This design was run with modified .lib files in place of the original ASAP7 PDK's. Gate delays, capacitances and power were changed (see the excerpt below), so these are not the results of the original ASAP7. The PDK's .lef, .gds and wire RC files are unchanged.

File: config.mk
export PLATFORM = asap7
export DESIGN_NAME = qy_mul_reconstruct
export DESIGN_NICKNAME = d
export VERILOG_FILES = /design/src/rtl/qy_mul_reconstruct.sv
export SDC_FILE = /design/constraint.sdc
export NUM_CORES = 1
export LEC_CHECK = 0
export BC_NLDM_LIB_FILES = /design/modified/asap7sc7p5t_AO_RVT_FF_nldm_211120.lib /design/modified/asap7sc7p5t_INVBUF_RVT_FF_nldm_220122.lib /design/modified/asap7sc7p5t_OA_RVT_FF_nldm_211120.lib /design/modified/asap7sc7p5t_SIMPLE_RVT_FF_nldm_211120.lib /design/modified/asap7sc7p5t_SEQ_RVT_FF_nldm_220123.lib
export BUFFER_PORTS_ARGS = -buffer_cell BUFx2_ASAP7_75t_R
export CAP_MARGIN = 20
export CORE_MARGIN = 0.75
export CORE_UTILIZATION = 65
export CORNER = BC
export CTS_BUF_LIST = BUFx8_ASAP7_75t_R
export CTS_CLUSTER_SIZE = 24
export DETAILED_ROUTE_END_ITERATION = 6
export GPL_TIMING_DRIVEN = 0
export PLACE_DENSITY = 0.87
export SETUP_SLACK_MARGIN = 40.0
export SLEW_MARGIN = 20
export SYNTH_ARGS = -nofsm -noshare
export SYNTH_HDL_FRONTEND = slang
export SYNTH_SLANG_ARGS = --single-unit
File: constraint.sdc
# times in ps, capacitances in fF
create_clock -name clk -period 1395 [get_ports clk]
set_input_delay 139.5 -clock clk [delete_from_list [all_inputs] [get_ports clk]]
set_output_delay 139.5 -clock clk [all_outputs]
set_load 5 [all_outputs]
File: src/rtl/qy_mul_reconstruct.sv
// -----------------------------------------------------------------------------
// qy_mul_reconstruct
//
// Rebuilds a dividend from divider results, x = q*y + r, using a sequential
// shift-add multiply-accumulate that consumes one quotient bit per cycle,
// LSB first. It is the companion of the 16/8 array divider. Self-check and
// error-characterisation paths use it to measure how far approximate
// quotients and remainders drift from the original dividend.
//
// The lowest APPROX_ITERS iterations can accumulate with a bitwise OR instead
// of an add. This mirrors the divider's approximate low stages.
//
// Parameters
//   W            operand width of q, y and r; x is 2*W bits
//   APPROX_ITERS number of LSB iterations (0..W) that OR-accumulate; 0 = exact
//
// Ports
//   clk        in   clock, rising edge
//   rst        in   asynchronous active-high reset
//   in_valid   in   operand set valid
//   in_ready   out  block can accept operands (IDLE only)
//   q          in   [W]   quotient from divider
//   y          in   [W]   divisor
//   r          in   [W]   remainder from divider
//   out_valid  out  result valid (DONE only)
//   out_ready  in   consumer accepts result
//   x          out  [2W]  reconstructed dividend
//   r_ge_y     out  r >= y, i.e. remainder inconsistent (also 1 when y = 0)
//
// Timing: accept on edge E0, iterations on E1..EW, and out_valid is visible
// after EW. Back-to-back throughput is one result per W+2 cycles.
// -----------------------------------------------------------------------------
module qy_mul_reconstruct #(
    parameter int unsigned W            = 8,
    parameter int unsigned APPROX_ITERS = 0
) (
    input  logic           clk,
    input  logic           rst,
    input  logic           in_valid,
    output logic           in_ready,
    input  logic [W-1:0]   q,
    input  logic [W-1:0]   y,
    input  logic [W-1:0]   r,
    output logic           out_valid,
    input  logic           out_ready,
    output logic [2*W-1:0] x,
    output logic           r_ge_y
);

    localparam int unsigned CntW = (W > 1) ? $clog2(W) : 1;

    // Bit i set means iteration i OR-accumulates instead of adding.
    localparam logic [W-1:0] ApproxMask = W'((64'(1) << APPROX_ITERS) - 64'(1));

    if (APPROX_ITERS > W) begin : g_bad_approx_iters
        $error("qy_mul_reconstruct: APPROX_ITERS (%0d) must not exceed W (%0d)",
               APPROX_ITERS, W);
    end

    typedef enum logic [1:0] {
        StIdle = 2'd0,
        StMul  = 2'd1,
        StDone = 2'd2
    } state_e;

    state_e          state_q, state_d;
    logic [2*W-1:0]  acc_q,   acc_d;
    logic [CntW-1:0] cnt_q,   cnt_d;
    logic [W-1:0]    q_q,     q_d;
    logic [W-1:0]    y_q,     y_d;
    logic [2*W-1:0]  x_q,     x_d;
    logic            r_ge_y_q, r_ge_y_d;

    // Datapath for the current iteration.
    logic [2*W-1:0] y_shift;
    logic [2*W-1:0] acc_next;
    logic           cnt_last;
    logic           approx_iter;

    always_comb begin
        y_shift     = {{W{1'b0}}, y_q} << cnt_q;
        approx_iter = ApproxMask[cnt_q];
        cnt_last    = (cnt_q == CntW'(W - 1));
        acc_next    = acc_q;
        if (q_q[cnt_q]) begin
            if (approx_iter) begin
                acc_next = acc_q | y_shift;
            end else begin
                // Cannot overflow: (2^W-1)^2 + 2^W-1 < 2^(2W).
                acc_next = acc_q + y_shift;
            end
        end
    end

    // Next-state logic.
    always_comb begin
        state_d  = state_q;
        acc_d    = acc_q;
        cnt_d    = cnt_q;
        q_d      = q_q;
        y_d      = y_q;
        x_d      = x_q;
        r_ge_y_d = r_ge_y_q;

        unique case (state_q)
            StIdle: begin
                if (in_valid) begin
                    q_d      = q;
                    y_d      = y;
                    acc_d    = {{W{1'b0}}, r};
                    r_ge_y_d = (r >= y);
                    cnt_d    = '0;
                    state_d  = StMul;
                end
            end
            StMul: begin
                acc_d = acc_next;
                cnt_d = cnt_q + 1'b1;
                if (cnt_last) begin
                    x_d     = acc_next;
                    cnt_d   = '0;
                    state_d = StDone;
                end
            end
            StDone: begin
                // The consuming edge only returns to IDLE. A new operand is
                // accepted no earlier than the following edge.
                if (out_ready) begin
                    state_d = StIdle;
                end
            end
            default: begin
                state_d = StIdle;
            end
        endcase
    end

    always_ff @(posedge clk or posedge rst) begin
        if (rst) begin
            state_q  <= StIdle;
            acc_q    <= '0;
            cnt_q    <= '0;
            q_q      <= '0;
            y_q      <= '0;
            x_q      <= '0;
            r_ge_y_q <= 1'b0;
        end else begin
            state_q  <= state_d;
            acc_q    <= acc_d;
            cnt_q    <= cnt_d;
            q_q      <= q_d;
            y_q      <= y_d;
            x_q      <= x_d;
            r_ge_y_q <= r_ge_y_d;
        end
    end

    assign in_ready  = (state_q == StIdle);
    assign out_valid = (state_q == StDone);
    assign x         = x_q;
    assign r_ge_y    = r_ge_y_q;

endmodule

File: asap7_excerpts/config.mk
# Some lines of asap7/config.mk
# A value set with ?= is a default, which the design's own settings replace.
export DONT_USE_CELLS          = *x1p*_ASAP7* *xp*_ASAP7*
export DONT_USE_CELLS          += SDF* ICG*
export IO_PLACER_H             ?= M4
export IO_PLACER_V             ?= M5
export PLACE_DENSITY ?= 0.60
export MIN_ROUTING_LAYER       ?= M2
export MIN_CLK_ROUTING_LAYER   ?= M4
export MAX_ROUTING_LAYER       ?= M7
File: asap7_excerpts/tech.lef
# Some lines of asap7/lef/asap7_tech_1x_201209.lef
LAYER M2
  TYPE ROUTING ;
  DIRECTION HORIZONTAL ;
  WIDTH 0.018 ;
  PITCH 0.045 0.036 ;
END M2
LAYER M3
  TYPE ROUTING ;
  DIRECTION VERTICAL ;
  PITCH 0.036 ;
  WIDTH 0.018 ;
END M3
LAYER M4
  TYPE ROUTING ;
  DIRECTION HORIZONTAL ;
  PITCH 0.048 ;
  WIDTH 0.024 ;
END M4
LAYER M5
  TYPE ROUTING ;
  DIRECTION VERTICAL ;
  PITCH 0.048 ;
  WIDTH 0.024 ;
END M5
LAYER M6
  TYPE ROUTING ;
  DIRECTION HORIZONTAL ;
  PITCH 0.064 ;
  WIDTH 0.032 ;
END M6
LAYER M7
  TYPE ROUTING ;
  DIRECTION VERTICAL ;
  PITCH 0.064 ;
  WIDTH 0.032 ;
  TYPE ROUTING ;
  DIRECTION VERTICAL ;
END M7
# Some lines of asap7/lef/asap7sc7p5t_28_R_1x_220121a.lef
SITE asap7sc7p5t
  CLASS CORE ;
  SIZE 0.054 BY 0.270 ;
END asap7sc7p5t
File: asap7_excerpts/setRC.tcl
# Some lines of asap7/setRC.tcl
# kohm/um and fF/um, for estimates until the routed wires are extracted.
set_layer_rc -layer M2 -resistance 4.62311E-02 -capacitance 1.84542E-01
set_layer_rc -layer M3 -resistance 3.63251E-02 -capacitance 1.53955E-01
set_layer_rc -layer M4 -resistance 2.03083E-02 -capacitance 1.89434E-01
set_layer_rc -layer M5 -resistance 1.93005E-02 -capacitance 1.71593E-01
set_layer_rc -layer M6 -resistance 1.18619E-02 -capacitance 1.76146E-01
set_layer_rc -layer M7 -resistance 1.25311E-02 -capacitance 1.47030E-01
set_wire_rc -signal -resistance 3.23151E-02 -capacitance 1.73323E-01
set_wire_rc -clock -resistance 5.13971E-02 -capacitance 1.44549E-01
File: asap7_excerpts/modified/cells.lib
/* modified .lib: these are not the original PDK's values */
/* An excerpt, not the whole library; the values are the modified ones that the flow read. Cells:
   for some kinds of gate, the type with the most instances after synthesis (run 1). Some cells of
   the worst setup path after synthesis (run 1) are included. Delay tables are given for some arcs
   of that path, cut to the rows and columns near its slews and loads. Where several tables fit an
   arc's edges, the slowest sets its delay; tables that set no delay on this path are left out. The
   other tables are samples, cut to their first index points. All files have the units and
   conditions of the first. Other cells, attributes and tables are omitted. */
/* /design/modified/asap7sc7p5t_AO_RVT_FF_nldm_211120.lib (modified) */
library (asap7sc7p5t_AO_RVT_FF_nldm_211120) {
  delay_model : table_lookup;
  capacitive_load_unit (1,ff);
  leakage_power_unit : "1pW";
  time_unit : "1ps";
  voltage_unit : "1V";
  nom_voltage : 0.77;
  lu_table_template (delay_template_7x7_x1) {
    variable_1 : input_net_transition;
    variable_2 : total_output_net_capacitance;
  }
  power_lut_template (power_template_7x7_x1) {
    variable_1 : input_transition_time;
    variable_2 : total_output_net_capacitance;
  }
  cell (AO21x1_ASAP7_75t_R) {
    area : 0.08748;
    leakage_power () {
      value : 87.7562;
    }
    pin (Y) {
      direction : output;
      function : "(A1 * A2) + (B)";
      internal_power () {
        related_pin : "B";
        when : "(!A1 * !A2)";
        rise_power (power_template_7x7_x1) {
          index_1 ("5, 10, 20");
          index_2 ("0.72, 1.44, 2.88");
          values ( \
            "0.0996504, 0.104338, 0.108404", \
            "0.0948656, 0.0987232, 0.102931", \
            "0.092064, 0.0955608, 0.100005" \
          );
        }
      }
    }
    pin (A1) {
      direction : input;
      capacitance : 0.539407;
    }
    pin (A2) {
      direction : input;
      capacitance : 0.551731;
    }
    pin (B) {
      direction : input;
      capacitance : 0.551983;
    }
  }
  cell (AOI211x1_ASAP7_75t_R) {
    area : 0.17496;
    pin (Y) {
      direction : output;
      function : "(!A1 * !B * !C) + (!A2 * !B * !C)";
      timing () {
        related_pin : "B";
        timing_sense : negative_unate;
        timing_type : combinational;
        when : "(!A1 * A2 * !C)";
        cell_fall (delay_template_7x7_x1) {
          index_1 ("10, 20");
          index_2 ("2.88, 5.76, 11.52");
          values ( \
            "14.8737, 22.4386, 37.3401", \
            "18.4838, 26.0635, 40.8977" \
          );
        }
      }
    }
    pin (A1) {
      direction : input;
      capacitance : 0.79672;
    }
    pin (A2) {
      direction : input;
      capacitance : 0.86739;
    }
    pin (B) {
      direction : input;
      capacitance : 0.848314;
    }
    pin (C) {
      direction : input;
      capacitance : 0.921922;
    }
  }
}
/* /design/modified/asap7sc7p5t_INVBUF_RVT_FF_nldm_220122.lib (modified) */
library (asap7sc7p5t_INVBUF_RVT_FF_nldm_211120) {
  lu_table_template (delay_template_7x7_x1) {
    variable_1 : input_net_transition;
    variable_2 : total_output_net_capacitance;
  }
  cell (BUFx2_ASAP7_75t_R) {
    area : 0.0729;
    leakage_power () {
      value : 138.296;
    }
    pin (Y) {
      direction : output;
      function : "A";
    }
    pin (A) {
      direction : input;
      capacitance : 0.496256;
    }
  }
  cell (BUFx6f_ASAP7_75t_R) {
    area : 0.1458;
    pin (Y) {
      direction : output;
      function : "A";
      timing () {
        related_pin : "A";
        timing_sense : positive_unate;
        timing_type : combinational;
        cell_rise (delay_template_7x7_x1) {
          index_1 ("20, 40, 80, 160");
          index_2 ("2.88, 5.76, 11.52");
          values ( \
            "16.2078, 18.0201, 21.1202", \
            "19.8894, 21.7525, 24.9302", \
            "24.664, 26.6376, 29.9215", \
            "30.4802, 32.6804, 36.1487" \
          );
        }
      }
    }
    pin (A) {
      direction : input;
      capacitance : 1.14652;
    }
  }
  cell (INVx1_ASAP7_75t_R) {
    area : 0.04374;
    leakage_power () {
      value : 46.315;
    }
    pin (Y) {
      direction : output;
      function : "!A";
      timing () {
        related_pin : "A";
        timing_sense : negative_unate;
        timing_type : combinational;
        cell_rise (delay_template_7x7_x1) {
          index_1 ("20, 40, 80, 160");
          index_2 ("1.44, 2.88, 5.76");
          values ( \
            "19.8739, 27.6478, 40.726", \
            "26.4643, 36.878, 52.6468", \
            "35.7591, 49.6409, 70.8697", \
            "48.6851, 67.181, 96.1473" \
          );
        }
      }
    }
    pin (A) {
      direction : input;
      capacitance : 0.574321;
    }
  }
}
/* /design/modified/asap7sc7p5t_OA_RVT_FF_nldm_211120.lib (modified) */
library (asap7sc7p5t_OA_RVT_FF_nldm_211120) {
  lu_table_template (delay_template_7x7_x1) {
    variable_1 : input_net_transition;
    variable_2 : total_output_net_capacitance;
  }
  power_lut_template (power_template_7x7_x1) {
    variable_1 : input_transition_time;
    variable_2 : total_output_net_capacitance;
  }
  cell (OA21x2_ASAP7_75t_R) {
    area : 0.10206;
    leakage_power () {
      value : 177.589;
    }
    pin (Y) {
      direction : output;
      function : "(A1 * B) + (A2 * B)";
      internal_power () {
        related_pin : "B";
        when : "(!A1 * A2)";
        rise_power (power_template_7x7_x1) {
          index_1 ("5, 10, 20");
          index_2 ("1.44, 2.88, 5.76");
          values ( \
            "0.192357, 0.201259, 0.211179", \
            "0.18713, 0.195441, 0.205888", \
            "0.182917, 0.188864, 0.192528" \
          );
        }
      }
    }
    pin (A1) {
      direction : input;
      capacitance : 0.742028;
    }
    pin (A2) {
      direction : input;
      capacitance : 0.778188;
    }
    pin (B) {
      direction : input;
      capacitance : 0.763585;
    }
  }
  cell (OA31x2_ASAP7_75t_R) {
    area : 0.2187;
    pin (Y) {
      direction : output;
      function : "(A1 * B1) + (A2 * B1) + (A3 * B1)";
      timing () {
        related_pin : "A3";
        timing_sense : positive_unate;
        timing_type : combinational;
        cell_rise (delay_template_7x7_x1) {
          index_1 ("5, 10, 20, 40");
          index_2 ("1.44, 2.88");
          values ( \
            "22.4617, 25.8297", \
            "23.9601, 27.2586", \
            "27.3996, 30.6798", \
            "32.7297, 36.0678" \
          );
        }
      }
    }
    pin (A1) {
      direction : input;
      capacitance : 1.17223;
    }
    pin (A2) {
      direction : input;
      capacitance : 1.1774;
    }
    pin (A3) {
      direction : input;
      capacitance : 1.39043;
    }
    pin (B1) {
      direction : input;
      capacitance : 0.667397;
    }
  }
}
/* /design/modified/asap7sc7p5t_SIMPLE_RVT_FF_nldm_211120.lib (modified) */
library (asap7sc7p5t_SIMPLE_RVT_FF_nldm_250407) {
  lu_table_template (delay_template_7x7) {
    variable_1 : input_net_transition;
    variable_2 : total_output_net_capacitance;
  }
  cell (AND2x2_ASAP7_75t_R) {
    area : 0.08748;
    cell_leakage_power : 114.237;
    leakage_power () {
      value : 114.237;
    }
    pin (Y) {
      direction : output;
      function : "(A * B)";
    }
    pin (A) {
      direction : input;
      capacitance : 0.588148;
    }
    pin (B) {
      direction : input;
      capacitance : 0.600091;
    }
  }
  cell (AND3x2_ASAP7_75t_R) {
    area : 0.10206;
    pin (Y) {
      direction : output;
      function : "(A * B * C)";
      timing () {
        related_pin : "C";
        timing_sense : positive_unate;
        timing_type : combinational;
        cell_fall (delay_template_7x7) {
          index_1 ("10, 20");
          index_2 ("1.44, 2.88");
          values ( \
            "20.6396, 23.615", \
            "25.0845, 28.0637" \
          );
        }
      }
    }
    pin (A) {
      direction : input;
      capacitance : 0.680291;
    }
    pin (B) {
      direction : input;
      capacitance : 0.636828;
    }
    pin (C) {
      direction : input;
      capacitance : 0.671339;
    }
  }
  cell (FAx1_ASAP7_75t_R) {
    area : 0.20412;
    pin (CON) {
      direction : output;
      function : "(!A * !B) + (!A * !CI) + (!B * !CI)";
      timing () {
        related_pin : "CI";
        timing_sense : negative_unate;
        timing_type : combinational;
        when : "(A * !B)";
        cell_fall (delay_template_7x7) {
          index_1 ("5, 10, 20");
          index_2 ("1.44, 2.88");
          values ( \
            "24.2709, 34.5633", \
            "26.8193, 37.1604", \
            "32.0152, 42.3845" \
          );
        }
      }
    }
    pin (SN) {
      direction : output;
      function : "(A * B * !CI) + (A * !B * CI) + (!A * B * CI) + (!A * !B * !CI)";
    }
    pin (A) {
      direction : input;
      capacitance : 1.79809;
    }
    pin (B) {
      direction : input;
      capacitance : 1.97294;
    }
    pin (CI) {
      direction : input;
      capacitance : 1.45314;
    }
  }
  cell (MAJx2_ASAP7_75t_R) {
    area : 0.13122;
    cell_leakage_power : 225.051;
    leakage_power () {
      value : 225.051;
    }
    pin (Y) {
      direction : output;
      function : "(A * B) + (A * C) + (B * C)";
    }
    pin (A) {
      direction : input;
      capacitance : 0.580878;
    }
    pin (B) {
      direction : input;
      capacitance : 1.10062;
    }
    pin (C) {
      direction : input;
      capacitance : 0.947813;
    }
  }
  cell (NAND2x1_ASAP7_75t_R) {
    area : 0.08748;
    cell_leakage_power : 96.3901;
    leakage_power () {
      value : 96.3901;
    }
    pin (Y) {
      direction : output;
      function : "(!A) + (!B)";
    }
    pin (A) {
      direction : input;
      capacitance : 1.33794;
    }
    pin (B) {
      direction : input;
      capacitance : 1.33988;
    }
  }
  cell (NAND3x1_ASAP7_75t_R) {
    area : 0.16038;
    pin (Y) {
      direction : output;
      function : "(!A) + (!B) + (!C)";
      timing () {
        related_pin : "C";
        timing_sense : negative_unate;
        timing_type : combinational;
        cell_rise (delay_template_7x7) {
          index_1 ("20, 40");
          index_2 ("0.72, 1.44");
          values ( \
            "25.8883, 29.3111", \
            "34.7428, 39.089" \
          );
        }
      }
    }
    pin (A) {
      direction : input;
      capacitance : 1.76164;
    }
    pin (B) {
      direction : input;
      capacitance : 1.71363;
    }
    pin (C) {
      direction : input;
      capacitance : 1.65343;
    }
  }
  cell (NOR2x1_ASAP7_75t_R) {
    area : 0.08748;
    cell_leakage_power : 91.7458;
    leakage_power () {
      value : 91.7458;
    }
    pin (Y) {
      direction : output;
      function : "(!A * !B)";
      timing () {
        related_pin : "A";
        timing_sense : negative_unate;
        timing_type : combinational;
        cell_rise (delay_template_7x7) {
          index_1 ("5, 10");
          index_2 ("0.72, 1.44");
          values ( \
            "11.5322, 14.743", \
            "13.6037, 16.9169" \
          );
        }
      }
    }
    pin (A) {
      direction : input;
      capacitance : 1.03497;
    }
    pin (B) {
      direction : input;
      capacitance : 1.04898;
    }
  }
  cell (OR3x1_ASAP7_75t_R) {
    area : 0.08748;
    cell_leakage_power : 74.2628;
    leakage_power () {
      value : 74.2628;
    }
    pin (Y) {
      direction : output;
      function : "(A) + (B) + (C)";
    }
    pin (A) {
      direction : input;
      capacitance : 0.790971;
    }
    pin (B) {
      direction : input;
      capacitance : 0.741956;
    }
    pin (C) {
      direction : input;
      capacitance : 0.781984;
    }
  }
  cell (OR4x1_ASAP7_75t_R) {
    area : 0.10206;
    pin (Y) {
      direction : output;
      function : "(A) + (B) + (C) + (D)";
      timing () {
        related_pin : "A";
        timing_sense : positive_unate;
        timing_type : combinational;
        cell_fall (delay_template_7x7) {
          index_1 ("40, 80");
          index_2 ("0.72, 1.44, 2.88");
          values ( \
            "40.9471, 44.9509, 51.4017", \
            "50.8351, 54.807, 61.2378" \
          );
        }
      }
    }
    pin (A) {
      direction : input;
      capacitance : 0.794885;
    }
    pin (B) {
      direction : input;
      capacitance : 0.74251;
    }
    pin (C) {
      direction : input;
      capacitance : 0.740924;
    }
    pin (D) {
      direction : input;
      capacitance : 0.762836;
    }
  }
  cell (TIEHIx1_ASAP7_75t_R) {
    area : 0.04374;
    cell_leakage_power : 1.15889;
    leakage_power () {
      value : 1.15889;
    }
    pin (H) {
      direction : output;
      function : "1";
    }
  }
  cell (XNOR2x1_ASAP7_75t_R) {
    area : 0.17496;
    pin (Y) {
      direction : output;
      function : "(A * B) + (!A * !B)";
      timing () {
        related_pin : "A";
        timing_sense : positive_unate;
        timing_type : combinational;
        when : "B";
        cell_fall (delay_template_7x7) {
          index_1 ("10, 20");
          index_2 ("2.88, 5.76, 11.52");
          values ( \
            "21.8708, 28.385, 41.3566", \
            "24.9747, 31.5769, 44.56" \
          );
        }
      }
    }
    pin (A) {
      direction : input;
      capacitance : 2.01746;
    }
    pin (B) {
      direction : input;
      capacitance : 2.03909;
    }
  }
  cell (XNOR2x2_ASAP7_75t_R) {
    area : 0.16038;
    cell_leakage_power : 158.996;
    leakage_power () {
      value : 158.996;
    }
    pin (Y) {
      direction : output;
      function : "(A * B) + (!A * !B)";
    }
    pin (A) {
      direction : input;
      capacitance : 1.29869;
    }
    pin (B) {
      direction : input;
      capacitance : 1.21721;
    }
  }
}
/* /design/modified/asap7sc7p5t_SEQ_RVT_FF_nldm_220123.lib (modified) */
library (asap7sc7p5t_SEQ_RVT_FF_nldm_220123) {
  lu_table_template (delay_template_7x7) {
    variable_1 : input_net_transition;
    variable_2 : total_output_net_capacitance;
  }
  power_lut_template (passive_power_template_7x1) {
    variable_1 : input_transition_time;
  }
  cell (DFFASRHQNx1_ASAP7_75t_R) {
    area : 0.37908;
    leakage_power () {
      value : 280.286;
    }
    pin (QN) {
      direction : output;
      function : "IQN";
      timing () {
        related_pin : "CLK";
        timing_sense : non_unate;
        timing_type : rising_edge;
        cell_rise (delay_template_7x7) {
          index_1 ("5, 10");
          index_2 ("2.88, 5.76, 11.52");
          values ( \
            "71.7734, 86.7743, 112.292", \
            "74.1418, 89.1396, 114.715" \
          );
        }
      }
    }
    pin (CLK) {
      direction : input;
      capacitance : 0.558499;
      internal_power () {
        when : "(!D * !RESETN * !SETN * !QN)";
        rise_power (passive_power_template_7x1) {
          index_1 ("5, 10, 20");
          values ( \
            "0.424815, 0.418668, 0.412714" \
          );
        }
      }
    }
    pin (D) {
      direction : input;
      capacitance : 0.692006;
    }
    pin (RESETN) {
      direction : input;
      capacitance : 0.891229;
    }
    pin (SETN) {
      direction : input;
      capacitance : 1.29255;
    }
    ff (IQN,IQNN) {
      clear : "!SETN";
      clocked_on : "CLK";
      next_state : "!D";
      preset : "!RESETN";
    }
  }
}
(results with the modified .lib)
### Cells and area after synthesis (run 1), for the excerpt's cell types

Cells by type
* INVx1: count 59, area 2.581 um2
* DFFASRHQNx1: count 54, area 20.470 um2
* AO21x1: count 53, area 4.636 um2
* OA21x2: count 45, area 4.593 um2
* AND2x2: count 41, area 3.587 um2
* NAND2x1: count 40, area 3.499 um2
* BUFx2: count 35, area 2.552 um2
* XNOR2x2: count 19, area 3.047 um2
* OR3x1: count 19, area 1.662 um2
* NOR2x1: count 17, area 1.487 um2
* MAJx2: count 13, area 1.706 um2
* AOI211x1: count 9, area 1.575 um2
* OA31x2: count 6, area 1.312 um2
* OR4x1: count 5, area 0.510 um2
* BUFx6f: count 4, area 0.583 um2
* NAND3x1: count 3, area 0.481 um2
* XNOR2x1: count 2, area 0.350 um2
* AND3x2: count 2, area 0.204 um2
* FAx1: count 1, area 0.204 um2
* TIEHIx1: count 1, area 0.044 um2
* types not in the excerpt (27): count 158, area 19.668 um2
* all cells: count 586, area 74.752 um2

### Cell delays on the worst setup path before layout (run 1)

No wires, ideal clock.

* path kind: register -> register
* clock arrival at the launching flip-flop: 0.0 ps

Arc by arc
* DFFASRHQNx1: pins CLK -> QN, edge in and out rise -> rise, input slew 0.0 ps, fanout 4, output load 4.72 fF, arc delay 79.0 ps
* BUFx6f: pins A -> Y, edge in and out rise -> rise, input slew 58.7 ps, fanout 10, output load 9.25 fF, arc delay 26.0 ps
* AND2x2: pins A -> Y, edge in and out rise -> rise, input slew 14.8 ps, fanout 3, output load 1.72 fF, arc delay 23.6 ps
* AND3x1: pins C -> Y, edge in and out rise -> rise, input slew 13.0 ps, fanout 3, output load 2.36 fF, arc delay 32.8 ps
* AND2x2: pins B -> Y, edge in and out rise -> rise, input slew 26.9 ps, fanout 1, output load 1.45 fF, arc delay 27.7 ps
* FAx1: pins CI -> CON, edge in and out rise -> fall, input slew 12.5 ps, fanout 2, output load 1.87 fF, arc delay 31.3 ps
* INVx1: pins A -> Y, edge in and out fall -> rise, input slew 56.8 ps, fanout 3, output load 2.10 fF, arc delay 35.8 ps
* AND2x2: pins A -> Y, edge in and out rise -> rise, input slew 44.0 ps, fanout 1, output load 0.38 fF, arc delay 25.5 ps
* AO22x1: pins B1 -> Y, edge in and out rise -> rise, input slew 8.5 ps, fanout 1, output load 1.39 fF, arc delay 20.2 ps
* OA31x2: pins A3 -> Y, edge in and out rise -> rise, input slew 15.1 ps, fanout 2, output load 2.05 fF, arc delay 27.1 ps
* AOI211x1: pins B -> Y, edge in and out rise -> fall, input slew 14.1 ps, fanout 4, output load 3.26 fF, arc delay 17.4 ps
* OR4x1: pins A -> Y, edge in and out fall -> fall, input slew 45.1 ps, fanout 1, output load 0.66 fF, arc delay 41.9 ps
* AND3x2: pins C -> Y, edge in and out fall -> fall, input slew 13.9 ps, fanout 1, output load 2.02 fF, arc delay 23.6 ps
* XNOR2x1: pins A -> Y, edge in and out fall -> fall, input slew 11.2 ps, fanout 4, output load 4.13 fF, arc delay 25.1 ps
* NAND3x1: pins C -> Y, edge in and out fall -> rise, input slew 30.1 ps, fanout 1, output load 1.00 fF, arc delay 31.9 ps
* AO31x2: pins A3 -> Y, edge in and out rise -> rise, input slew 33.5 ps, fanout 1, output load 0.69 fF, arc delay 19.8 ps

* arrival time: 488.4 ps
* required time: 1372.0 ps
* path slack: 883.6 ps

(results with the modified .lib)
==> out/summary.txt, run 1 <==
DRT
----------------------------------------------------------------------------------
Routed wire length per instance                                       2.29 microns
Number of vias per cell                                                       8.02
Total length of routed M3 wires                                        940 microns
DRC viols                                                                        0
M4 layer wire length in the routed design                              205 microns
Drt first pass iters                                                             4
M2 layer wirelength in the final routing                               576 microns
Number of nets still failing antenna checks after routing                        0
Iteration-0 DRC Markers                                                        169
Vias after detailed routing                                                   6195
Wirelength, routed                                                    1770 microns

LOGIC SYNTHESIS
----------------------------------------------------------------------------------
Warnings from Yosys                                                              1
Synth Register Bits                                                             54
Cell type with the largest total area after synthesis                 DFFASRHQNx1_ASAP7_75t_R
Async S/R FF share, synth                                                     100%
Portion of synthesized cell area occupied by the leading cell type           27.4%
Most common flop cell mapped by yosys                                 DFFASRHQNx1_ASAP7_75t_R
Mapped Avg Cell Area                                                   0.128 sq um
Post-synth cell types                                                           47
Top area cells in the synthesized netlist                             DFFASRHQNx1_ASAP7_75t_R (27%), AO21x1_ASAP7_75t_R (6.2%), OA21x2_ASAP7_75t_R (6.1%), AND2x2_ASAP7_75t_R (4.8%), NAND2x1_ASAP7_75t_R (4.7%)
Synthesized netlist cell count                                                 586
Post-synth design cell area                                             74.8 sq um
Sequential area share after synthesis                                        27.4%

FLOORPLANNING
----------------------------------------------------------------------------------
Height of the chip                                                    12.2 microns
IO Pins                                                                         47
Die width                                                             12.2 microns
Number of placement rows                                                        39
Initial core utilization                                                     66.4%
Core region area                                                         113 sq um
Area of the die                                                          149 sq um

CELLS AND AREA
----------------------------------------------------------------------------------
Leading cell type in the layout, fill and taps excluded               BUFx2_ASAP7_75t_R
Antenna diodes                                                                   0
Layout overhead on the synthesized area                                      13.2%
Total Nets Final                                                               722
Most used cells in the layout excluding fill and tap cells            BUFx2_ASAP7_75t_R (80), INVx1_ASAP7_75t_R (58), DFFASRHQNx1_ASAP7_75t_R (54), TIEHIx1_ASAP7_75t_R (54), AO21x1_ASAP7_75t_R (53)
Share of final-layout standard cells stronger than drive strength 1          40.5%
Number of fill cells in the layout                                             555

CLOCK TREE
----------------------------------------------------------------------------------
Buffer depth of the longest clock path                                           2
TritonCTS clock tree                                                          done
Root Driver                                                           BUFx8_ASAP7_75t_R
Number of buffers created by CTS                                                 5
Number of clock sinks                                                           54
Clock latency of the later-clocked register in the worst-skew pair           43 ps
Post-CTS Repair Setup Buffers                                                    0
Total of cells resized after clock tree synthesis                                0
Clk slew on worst S/H paths                                                  18 ps
H-tree Lvls                                                                      2
Hold buffer count at cts                                                         0

HOLD PATH
----------------------------------------------------------------------------------
Kind of path behind the tightest hold check                                reg2reg

CRITICAL PATH
----------------------------------------------------------------------------------
Crit path kind                                                             reg2reg
Required time of the worst setup path                                      1417 ps
Endpoint class of the critical path                                      flip-flop
Largest driver fanout on the critical path                                      10
Type of element launching the critical path                              flip-flop
Arrival time at the worst endpoint                                          570 ps

TIMING
----------------------------------------------------------------------------------
Setup TNS Final                                                               0 ps
Setup repair after global routing missed its margin                          false
Number of endpoints with negative hold slack in the final report                 0
Actual slew at the worst max-slew pin                                       133 ps
Max Transition Viols Final                                                       0
Share of the clock period used by the worst path                             39.3%
Setup violations, final                                                          0
Setup skew after layout                                                    4.66 ps
Min cycle time layout                                                       549 ps
Worst-case setup margin in the final layout                                 846 ps
Worst relative slew slack                                                    58.4%
Max Clock Freq                                                            1820 MHz

PLACED DESIGN
----------------------------------------------------------------------------------
Post-place setup slack                                                      852 ps
RePlAce Congestion                                                           0.607
HPWL after detailed placement                                         1430 microns
Number of port buffers                                                          45

GLOBAL ROUTING
----------------------------------------------------------------------------------
First-pass GRT wire length                                            2790 microns
GRT Total Usage                                                              14.5%
Number of global-route vias before repair                                     5597
Maximum number of pins on one net before global-route repair                    29
Remaining global-route overflow                                                  0

FLOW RUN
----------------------------------------------------------------------------------
Maximum capacitance violations                                                   0

STATUS
----------------------------------------------------------------------------------
Result of the run                                                        completed

## final timing paths
kind	endpoint	depth (start not counted)	slack, ps	start
max in group asynchronous	acc_q[11]$_DFFE_PP0P_	3	1259	rst
min reg2reg	acc_q[1]$_DFFE_PP0P_	1	58	acc_q[1]$_DFFE_PP0P_
max reg2reg	acc_q[6]$_DFFE_PP0P_	15	846	cnt_q[1]$_DFFE_PP0P_
min	acc_q[1]$_DFFE_PP0P_	1	58	acc_q[1]$_DFFE_PP0P_
max	acc_q[6]$_DFFE_PP0P_	15	846	cnt_q[1]$_DFFE_PP0P_
min in group asynchronous	x[0]$_DFFE_PP0P_	2	87	rst
## kinds of logic (layout without fill, tap and decap cells)
family	after synthesis	after routing	share of synthesized area, %
XOR/XNOR	21	21	4.54
flip-flops	54	54	27.4
adder cells (fa/ha/maj)	14	14	2.56
AND/OR/NAND/NOR	181	181	22.5
AO/OA/AOI/OAI	208	208	34.4
buffers and inverters	107	162	8.58
other	1	54	0.0585
## sequential cells by signal, summed over array words and instances, names as in the netlist
name / count
acc_q: 16
cnt_q: 3
q_q: 8
r_ge_y: 1
state_q: 2
x: 16
y_q: 8
## per-stage QoR
| step | hold slack (ps) | cells | instance area (sq um) | util, % |
|---|---|---|---|---|
| floorplan | 54.0 | 639 | 77.1 | - |
| global placement | 55.4 | 762 | 82.6 | 73.4 |
| detailed placement | 57.0 | 764 | 83.3 | 74.0 |
| CTS | 57.3 | 772 | 84.6 | 75.2 |
| global route | 59.2 | 772 | 84.6 | 75.2 |
| finish | 58.4 | 772 | 84.6 | 75.2 |
## layout make-up
type,instances,area [sq um],share of cell area [%]
plain buffers,43,3.51,4.15
clock buffers,5,0.875,1.03
clock inverters,3,0.467,0.551
inverters,64,2.93,3.46
multi-input cells,424,47.8,56.5
flip-flops and latches,54,20.5,24.2
well taps,78,2.27,2.69
tie cells,54,2.36,2.79
repair buffers,47,3.92,4.63
## critical path: stages (launching register included)
cell	delay, ps
DFFASRHQNx1_ASAP7_75t_R	89
BUFx6f_ASAP7_75t_R	29
AND2x2_ASAP7_75t_R	28
AND3x1_ASAP7_75t_R	28
AND2x2_ASAP7_75t_R	29
FAx1_ASAP7_75t_R	39
INVx1_ASAP7_75t_R	36
AND2x2_ASAP7_75t_R	35
AO22x1_ASAP7_75t_R	24
OA31x2_ASAP7_75t_R	25
AOI211x1_ASAP7_75t_R	27
OR2x2_ASAP7_75t_R	35
XNOR2x2_ASAP7_75t_R	30
AO21x1_ASAP7_75t_R	22
INVx1_ASAP7_75t_R	15
OA222x2_ASAP7_75t_R	32
## synth_stat cells, types with 8 or more instances
library cell / count
AND3x1_ASAP7_75t_R: 26
AO221x1_ASAP7_75t_R: 8
OR3x1_ASAP7_75t_R: 19
OR2x2_ASAP7_75t_R: 8
MAJx2_ASAP7_75t_R: 13
OAI21x1_ASAP7_75t_R: 12
AO211x2_ASAP7_75t_R: 11
BUFx2_ASAP7_75t_R: 35
OA21x2_ASAP7_75t_R: 45
NOR2x1_ASAP7_75t_R: 17
OA211x2_ASAP7_75t_R: 20
XNOR2x2_ASAP7_75t_R: 19
AND2x2_ASAP7_75t_R: 41
AOI21x1_ASAP7_75t_R: 12
INVx1_ASAP7_75t_R: 59
DFFASRHQNx1_ASAP7_75t_R: 54
AO32x1_ASAP7_75t_R: 9
AOI211x1_ASAP7_75t_R: 9
AO21x1_ASAP7_75t_R: 53
NAND2x1_ASAP7_75t_R: 40
## per-layer routing
metal	GRT usage [%]	share of wire [%]	vias to the layer above
M6	0	0	0
M5	3.16	2.7	0
M3	31.9	53	531
M1	-	-	2239
M4	2.54	12	50
M2	32.6	33	3375
M7	0	0	-
Power of run 1 is not shown: default switching activity piles up to over one toggle a cycle in this logic, so the estimate is an artifact.
==> inputs of run 2 (changes only) <==
--- a/config.mk
+++ b/config.mk
@@ -9,13 +9,13 @@
 export BUFFER_PORTS_ARGS = -buffer_cell BUFx2_ASAP7_75t_R
 export CAP_MARGIN = 20
 export CORE_MARGIN = 0.75
-export CORE_UTILIZATION = 65
+export CORE_UTILIZATION = 62
 export CORNER = BC
 export CTS_BUF_LIST = BUFx8_ASAP7_75t_R
 export CTS_CLUSTER_SIZE = 24
 export DETAILED_ROUTE_END_ITERATION = 6
 export GPL_TIMING_DRIVEN = 0
-export PLACE_DENSITY = 0.87
+export PLACE_DENSITY = 0.84
 export SETUP_SLACK_MARGIN = 40.0
 export SLEW_MARGIN = 20
 export SYNTH_ARGS = -nofsm -noshare
==> constraint.sdc (replaced) <==
# times in ps, capacitances in fF
create_clock -name clk -period 565 [get_ports clk]
set_input_delay 56.5 -clock clk [delete_from_list [all_inputs] [get_ports clk]]
set_output_delay 56.5 -clock clk [all_outputs]
set_load 5 [all_outputs]
(results with the modified .lib)
==> run 2 against run 1 <==
Via count down 2.0%. Critical endpoint is now acc_q[12]$_DFFE_PP0P_. Non-clock buffer count up 7. Sequential share of layout area down 0.21 points. Routed wire length unchanged. Maximum frequency up 7.0%. Utilization down 3.1 points. Worst hold slack worse by 53 ps. Largest cell class unchanged. Register-to-register slack worse by 790 ps.
==> out/summary.txt, run 2 (synthesis results as in run 1) <==
CLOCK TREE
----------------------------------------------------------------------------------
H-tree Lvls                                                                      2   unchanged
Number of buffers created by CTS                                                 5   unchanged
Buffer depth of the longest clock path                                           2   unchanged
Number of clock sinks                                                           54   unchanged
TritonCTS clock tree                                                          done
Clk slew on worst S/H paths                                                  19 ps   +2 ps
Clock latency of the later-clocked register in the worst-skew pair           42 ps   about the same
Root Driver                                                           BUFx8_ASAP7_75t_R

FLOORPLANNING
----------------------------------------------------------------------------------
Height of the chip                                                    12.5 microns   +2.1%
Die width                                                             12.5 microns   +2.1%
Core region area                                                         118 sq um   +5.2%
IO Pins                                                                         47   unchanged
Initial core utilization                                                     63.1%   -3.3 points
Number of placement rows                                                        40   +2.6%
Area of the die                                                          156 sq um   +4.2%

DRT
----------------------------------------------------------------------------------
Number of vias per cell                                                       7.77   -3.1%
M4 layer wire length in the routed design                              207 microns   +0.98%
M2 layer wirelength in the final routing                               596 microns   +3.5%
Iteration-0 DRC Markers                                                        159   -5.9%
Vias after detailed routing                                                   6070   -2.0%
Drt first pass iters                                                             4   unchanged
Routed wire length per instance                                       2.27 microns   -1.2%
Wirelength, routed                                                    1770 microns   unchanged
Number of nets still failing antenna checks after routing                        0   unchanged
Total length of routed M3 wires                                        938 microns   -0.21%
DRC viols                                                                        0   unchanged

TIMING
----------------------------------------------------------------------------------
Setup repair after global routing missed its margin                          false
Setup violations, final                                                          0   unchanged
Post-Route Hold Slack                                                      5.60 ps   -52.8 ps
Setup TNS Final                                                               0 ps   unchanged
Actual slew at the worst max-slew pin                                       135 ps   +2.31 ps
Worst relative slew slack                                                    57.7%   -0.72 points
Max Transition Viols Final                                                       0   unchanged
Share of the clock period used by the worst path                             90.7%   +51 points
Number of endpoints with negative hold slack in the final report                 0   unchanged
Setup skew after layout                                                    3.48 ps   -1.18 ps
Min cycle time layout                                                       513 ps   -35.9 ps
Max Clock Freq                                                            1950 MHz   +7.0%

GLOBAL ROUTING
----------------------------------------------------------------------------------
Remaining global-route overflow                                                  0   unchanged
Number of global-route vias before repair                                     5452   -2.6%
First-pass GRT wire length                                            2760 microns   -0.93%
Maximum number of pins on one net before global-route repair                    28   -3.4%
GRT Total Usage                                                              14.1%   -0.41 points

CRITICAL PATH
----------------------------------------------------------------------------------
Crit path kind                                                             reg2reg
Arrival time at the worst endpoint                                          537 ps   -33 ps
Largest driver fanout on the critical path                                      10   unchanged
Ordered cell list for the critical path                               BUFx6f -> AND2x2 -> AND3x2 -> AND2x2 -> FAx1 -> INVx1 -> BUFx3 -> AND2x2 -> AO22x1 -> OA31x2 -> AOI211x1 -> OR4x1 -> AND3x2 -> XNOR2x1 -> AND4x1 -> AO221x1
Endpoint class of the critical path                                      flip-flop
Type of element launching the critical path                              flip-flop
Required time of the worst setup path                                       589 ps   -827 ps
Most repeated library cell on the critical path                       AND2x2_ASAP7_75t_R
Longest individual stage delay on the worst path                             72 ps   -17 ps
Slowest CP cell                                                       DFFASRHQNx1_ASAP7_75t_R

FLOW RUN
----------------------------------------------------------------------------------
Maximum capacitance violations                                                   0   unchanged

HOLD PATH
----------------------------------------------------------------------------------
Kind of path behind the tightest hold check                               in2async

CELLS AND AREA
----------------------------------------------------------------------------------
Antenna diodes                                                                   0   unchanged
Leading cell type in the layout, fill and taps excluded               BUFx2_ASAP7_75t_R
FF/Latch Area                                                           20.5 sq um   unchanged
Total Nets Final                                                               729   +0.97%
Layout overhead on the synthesized area                                      14.2%
Area occupied by multi-input gates                                      47.8 sq um   about the same
Share of final-layout standard cells stronger than drive strength 1          41.4%   +0.88 points
Most used cells in the layout excluding fill and tap cells            BUFx2_ASAP7_75t_R (80), INVx1_ASAP7_75t_R (57), DFFASRHQNx1_ASAP7_75t_R (54), TIEHIx1_ASAP7_75t_R (54), AO21x1_ASAP7_75t_R (53)
Number of fill cells in the layout                                             643   +16%

PLACED DESIGN
----------------------------------------------------------------------------------
RePlAce Congestion                                                           0.611   +0.73%
HPWL after detailed placement                                         1410 microns   -1.7%
Number of port buffers                                                          45   unchanged

STATUS
----------------------------------------------------------------------------------
Result of the run                                                        completed

run 2: changes by cell type in the layout (fill, tap and decap cells not counted):
cell and delta:
INVx1_ASAP7_75t_R -1, INVx5_ASAP7_75t_R +1, BUFx3_ASAP7_75t_R +7, AND3x2_ASAP7_75t_R +1
AND3x1_ASAP7_75t_R -1
run 2: final timing paths:
kind	startpoint	end	slack [ps]	cells after the start
max	cnt_q[1]$_DFFE_PP0P_	acc_q[12]$_DFFE_PP0P_	52	16
min	rst	q_q[4]$_DFFE_PP0P_	6	2
max reg2reg	cnt_q[1]$_DFFE_PP0P_	acc_q[12]$_DFFE_PP0P_	52	16
min reg2reg	x[3]$_DFFE_PP0P_	x[3]$_DFFE_PP0P_	58	1
max in group asynchronous	rst	acc_q[11]$_DFFE_PP0P_	509	3
min in group clk	q[6]	q_q[6]$_DFFE_PP0P_	23	2
run 2: metal layers:
layer / track usage (%) / vias up
M5: 2.01 / 3
M4: 2.25 / 36
M2: 32.5 / 3293
M7: 0 / -
M6: 0 / 0
M1: - / 2255
M3: 31.3 / 483
run 2: cell type report:
cell class	instances	share of cell area, %
multi-input combinational	424	56.0
sequential	54	24.0
timing repair buffer	54	5.31
buffer	43	4.12
inverter	64	3.45
tie	54	2.77
tap	80	2.73
clock buffer	5	1.02
clock inverter	3	0.598
run 2: critical path: cells and delay by family (launching register included):
kind / cells / cell delay, ps
flops: 1 / 72
simple gates: 7 / 211
buf+inv: 3 / 66
compound gates: 4 / 87
xor+xnor: 1 / 24
fa+ha+maj: 1 / 32
run 2: through the flow:
step	cell area, sq um	setup WS, ps	instances	util (%)
finish	85.4	52.3	781	72.1
global route	85.4	42.0	781	72.1
CTS	85.1	45.7	778	71.9
detailed placement	83.4	20.4	766	70.4
global placement	82.7	24.0	764	69.8
floorplan	77.1	53.6	639	-
run 2: what timing repair did:
item                       CTS  global route
pin swaps                    0             4
setup buffers                4             3
gates resized for setup      1             1
cloned                       0             0
setup endpoints to repair    9             4
hold buffers                 0             0
Power of run 2 is left out for the same reason.
==> inputs of run 3 (changes only) <==
--- a/config.mk
+++ b/config.mk
@@ -5,6 +5,7 @@
 export SDC_FILE = /design/constraint.sdc
 export NUM_CORES = 1
 export LEC_CHECK = 0
+export ABC_AREA = 1
 export BC_NLDM_LIB_FILES = /design/modified/asap7sc7p5t_AO_RVT_FF_nldm_211120.lib /design/modified/asap7sc7p5t_INVBUF_RVT_FF_nldm_220122.lib /design/modified/asap7sc7p5t_OA_RVT_FF_nldm_211120.lib /design/modified/asap7sc7p5t_SIMPLE_RVT_FF_nldm_211120.lib /design/modified/asap7sc7p5t_SEQ_RVT_FF_nldm_220123.lib
 export BUFFER_PORTS_ARGS = -buffer_cell BUFx2_ASAP7_75t_R
 export CAP_MARGIN = 20
(results with the modified .lib)
==> run 3 against run 2 <==
Non-clock buffer count decreased by 17. Area after synthesis shrank 13%. Critical path depth is 2 lower. Setup slack better by 43 ps. Worst hold slack better by 6.3 ps. Critical endpoint is now acc_q[10]$_DFFE_PP0P_.
==> out/summary.txt, run 3 <==
STATUS
----------------------------------------------------------------------------------
Result of the run                                                        completed

FLOORPLANNING
----------------------------------------------------------------------------------
Initial core utilization                                                     64.1%   +0.92 points
Die width                                                             11.8 microns   -5.7%
Height of the chip                                                    11.8 microns   -5.7%
IO Pins                                                                         47   unchanged
Core region area                                                         102 sq um   -14%
Number of placement rows                                                        37   -7.5%
Area of the die                                                          138 sq um   -11%

CLOCK TREE
----------------------------------------------------------------------------------
Buffer depth of the longest clock path                                           2   unchanged
Clk slew on worst S/H paths                                                  17 ps   -2 ps
Root Driver                                                           BUFx8_ASAP7_75t_R
Hold buffer count at cts                                                         0   unchanged
H-tree Lvls                                                                      2   unchanged
Number of clock sinks                                                           54   unchanged
TritonCTS clock tree                                                          done
Number of buffers created by CTS                                                 5   unchanged
Clock latency of the later-clocked register in the worst-skew pair           41 ps   -2 ps
Total of cells resized after clock tree synthesis                                0   -1
Post-CTS Repair Setup Buffers                                                    0   -4

LOGIC SYNTHESIS
----------------------------------------------------------------------------------
Post-synth cell types                                                           39   -17%
Cell type with the largest total area after synthesis                 DFFASRHQNx1_ASAP7_75t_R
Portion of synthesized cell area occupied by the leading cell type           31.3%   +4.0 points
Warnings from Yosys                                                              1   unchanged
Most common flop cell mapped by yosys                                 DFFASRHQNx1_ASAP7_75t_R
Synth Register Bits                                                             54   unchanged
Most common cell in the netlist                                       NOR2x1_ASAP7_75t_R
Sequential area share after synthesis                                        31.3%   +4.0 points
Post-synth design cell area                                             65.3 sq um   -13%
Mapped Avg Cell Area                                                   0.124 sq um   -2.5%
Async S/R FF share, synth                                                     100%   unchanged
List of most frequent post-synthesis cells                            NOR2x1_ASAP7_75t_R (75), INVx1_ASAP7_75t_R (70), AOI21x1_ASAP7_75t_R (63)
Top area cells in the synthesized netlist                             DFFASRHQNx1_ASAP7_75t_R (31%), AOI21x1_ASAP7_75t_R (11%), NOR2x1_ASAP7_75t_R (10%), AO21x1_ASAP7_75t_R (6.8%), INVx1_ASAP7_75t_R (4.7%)
Synthesized netlist cell count                                                 525   -10%

CRITICAL PATH
----------------------------------------------------------------------------------
Critical path origin                                                  y_q[0]$_DFFE_PP0P_
Arrival time at the worst endpoint                                          489 ps   -48 ps
Launch instance of the worst register-to-register path                y_q[0]$_DFFE_PP0P_
Largest driver fanout on the critical path                                       5   -5
Type of element launching the critical path                              flip-flop
Endpoint class of the critical path                                      flip-flop
Crit path kind                                                             reg2reg
Required time of the worst setup path                                       585 ps   -5 ps

CELLS AND AREA
----------------------------------------------------------------------------------
Antenna diodes                                                                   0   unchanged
Leading cell type in the layout, fill and taps excluded               NOR2x1_ASAP7_75t_R
Most used cells in the layout excluding fill and tap cells            NOR2x1_ASAP7_75t_R (75), INVx1_ASAP7_75t_R (70), BUFx2_ASAP7_75t_R (69)
Total Nets Final                                                               662   -9.2%
Non-Filler Cell Area, Final                                             74.9 sq um   -12%
Layout overhead on the synthesized area                                      14.6%
Share of final-layout standard cells stronger than drive strength 1          28.1%   -13 points

HOLD PATH
----------------------------------------------------------------------------------
Kind of path behind the tightest hold check                               in2async

TIMING
----------------------------------------------------------------------------------
Actual slew at the worst max-slew pin                                      92.6 ps   -42.7 ps
Share of the clock period used by the worst path                             83.1%   -7.7 points
Worst relative slew slack                                                    71.1%   +13 points
Setup repair after global routing missed its margin                          false
Max Clock Freq                                                            2130 MHz   +9.3%
Number of endpoints with negative hold slack in the final report                 0   unchanged
Worst-case setup margin in the final layout                                95.7 ps   +43.5 ps
Setup skew after layout                                                    2.79 ps   -0.687 ps
Setup violations, final                                                          0   unchanged
Max Transition Viols Final                                                       0   unchanged
Setup TNS Final                                                               0 ps   unchanged
Min cycle time layout                                                       469 ps   -43.5 ps

DRT
----------------------------------------------------------------------------------
Number of vias per cell                                                       6.55   -16%
Number of nets still failing antenna checks after routing                        0   unchanged
DRC viols                                                                        0   unchanged
Wirelength, routed                                                    1260 microns   -29%
Drt first pass iters                                                             4   unchanged
Vias after detailed routing                                                   4639   -24%
Iteration-0 DRC Markers                                                         77   -52%
Routed wire length per instance                                       1.78 microns   -21%

GLOBAL ROUTING
----------------------------------------------------------------------------------
Number of global-route vias before repair                                     4585   -16%
Maximum number of pins on one net before global-route repair                    28   unchanged
GRT Total Usage                                                              11.8%   -2.3 points
M3 layer usage reported by global route                                      26.5%   -4.8 points
First-pass GRT wire length                                            2110 microns   -24%
M4 routing resource usage after global routing                               1.99%   -0.26 points
Remaining global-route overflow                                                  0   unchanged
GR peak layer                                                                   M3
M2 global-route usage                                                        26.3%   -6.2 points

PLACED DESIGN
----------------------------------------------------------------------------------
Post-place setup slack                                                      104 ps   +83.2 ps
Standard cell area after detailed placement                             73.8 sq um   -11%
HPWL after detailed placement                                         1040 microns   -26%
RePlAce Congestion                                                           0.583   -4.6%
Number of port buffers                                                          46   +2.2%

FLOW RUN
----------------------------------------------------------------------------------
Maximum capacitance violations                                                   0   unchanged

-- run 3: cell types whose count changed in the layout (fill, tap and decap cells not counted), moves of 19 or more --
cell,before,now
AND2x2_ASAP7_75t_R,41,22
AND3x1_ASAP7_75t_R,25,6
AOI21x1_ASAP7_75t_R,12,63
NOR2x1_ASAP7_75t_R,17,75
OA211x2_ASAP7_75t_R,20,0
OA21x2_ASAP7_75t_R,45,8
-- run 3: kinds of logic after synthesis --
logic type,after synthesis,share of synthesized area [%]
other,1,0.0670
flip-flops,54,31.3
XOR/XNOR,24,5.98
buffers and inverters,119,10.9
adder cells (fa/ha/maj),2,0.513
AND/OR/NAND/NOR,151,21.2
AO/OA/AOI/OAI,174,30.0
-- run 3: area by class of cell --
cell class	instances	area, sq um
sequential	54	20.5
clock inverter	3	0.175
tie	54	2.36
fill	552	27.1
buffer	32	2.95
timing repair buffer	48	3.99
multi-input combinational	351	37.7
tap	74	2.16
inverter	87	4.20
clock buffer	5	0.875
-- run 3: per-stage QoR --
stage	std cells	utilization (%)	hold slack [ps]
3_3_place_gp	698	71.7	57.7
5_1_grt	708	73.4	11.5
3_5_place_dp	700	72.4	57.2
2_1_floorplan	578	-	55.6
4_1_cts	708	73.4	12.7
6_report	708	73.4	11.9
-- run 3: critical path, stage by stage (launching register included) --
cell,delay [ps]
DFFASRHQNx1_ASAP7_75t_R,89
INVx2_ASAP7_75t_R,30
NAND2x2_ASAP7_75t_R,25
AOI21x1_ASAP7_75t_R,15
AND2x2_ASAP7_75t_R,32
FAx1_ASAP7_75t_R,31
INVx1_ASAP7_75t_R,34
NAND2x1_ASAP7_75t_R,41
AOI21x1_ASAP7_75t_R,22
NAND2x1_ASAP7_75t_R,32
AOI21x1_ASAP7_75t_R,18
NOR2x1_ASAP7_75t_R,19
XOR2x2_ASAP7_75t_R,31
AOI21x1_ASAP7_75t_R,12
OAI21x1_ASAP7_75t_R,13
-- run 3: final timing paths --
path	to	slack, ps	cells after the start
hold reg to reg	x[3]$_DFFE_PP0P_	59	1
min in group clk	q_q[0]$_DFFE_PP0P_	23	2
max in group asynchronous	x[2]$_DFFE_PP0P_	497	3
setup / recovery	acc_q[10]$_DFFE_PP0P_	96	14
hold / removal	x[10]$_DFFE_PP0P_	12	2
setup reg to reg	acc_q[10]$_DFFE_PP0P_	96	14
-- run 3: layer usage --
layer	vias up	wire length, microns
M1	1832	-
M2	2544	435
M3	235	698
M4	28	103
M5	0	24
M6	0	0
M7	-	0
Power of run 3 is left out for the same reason.
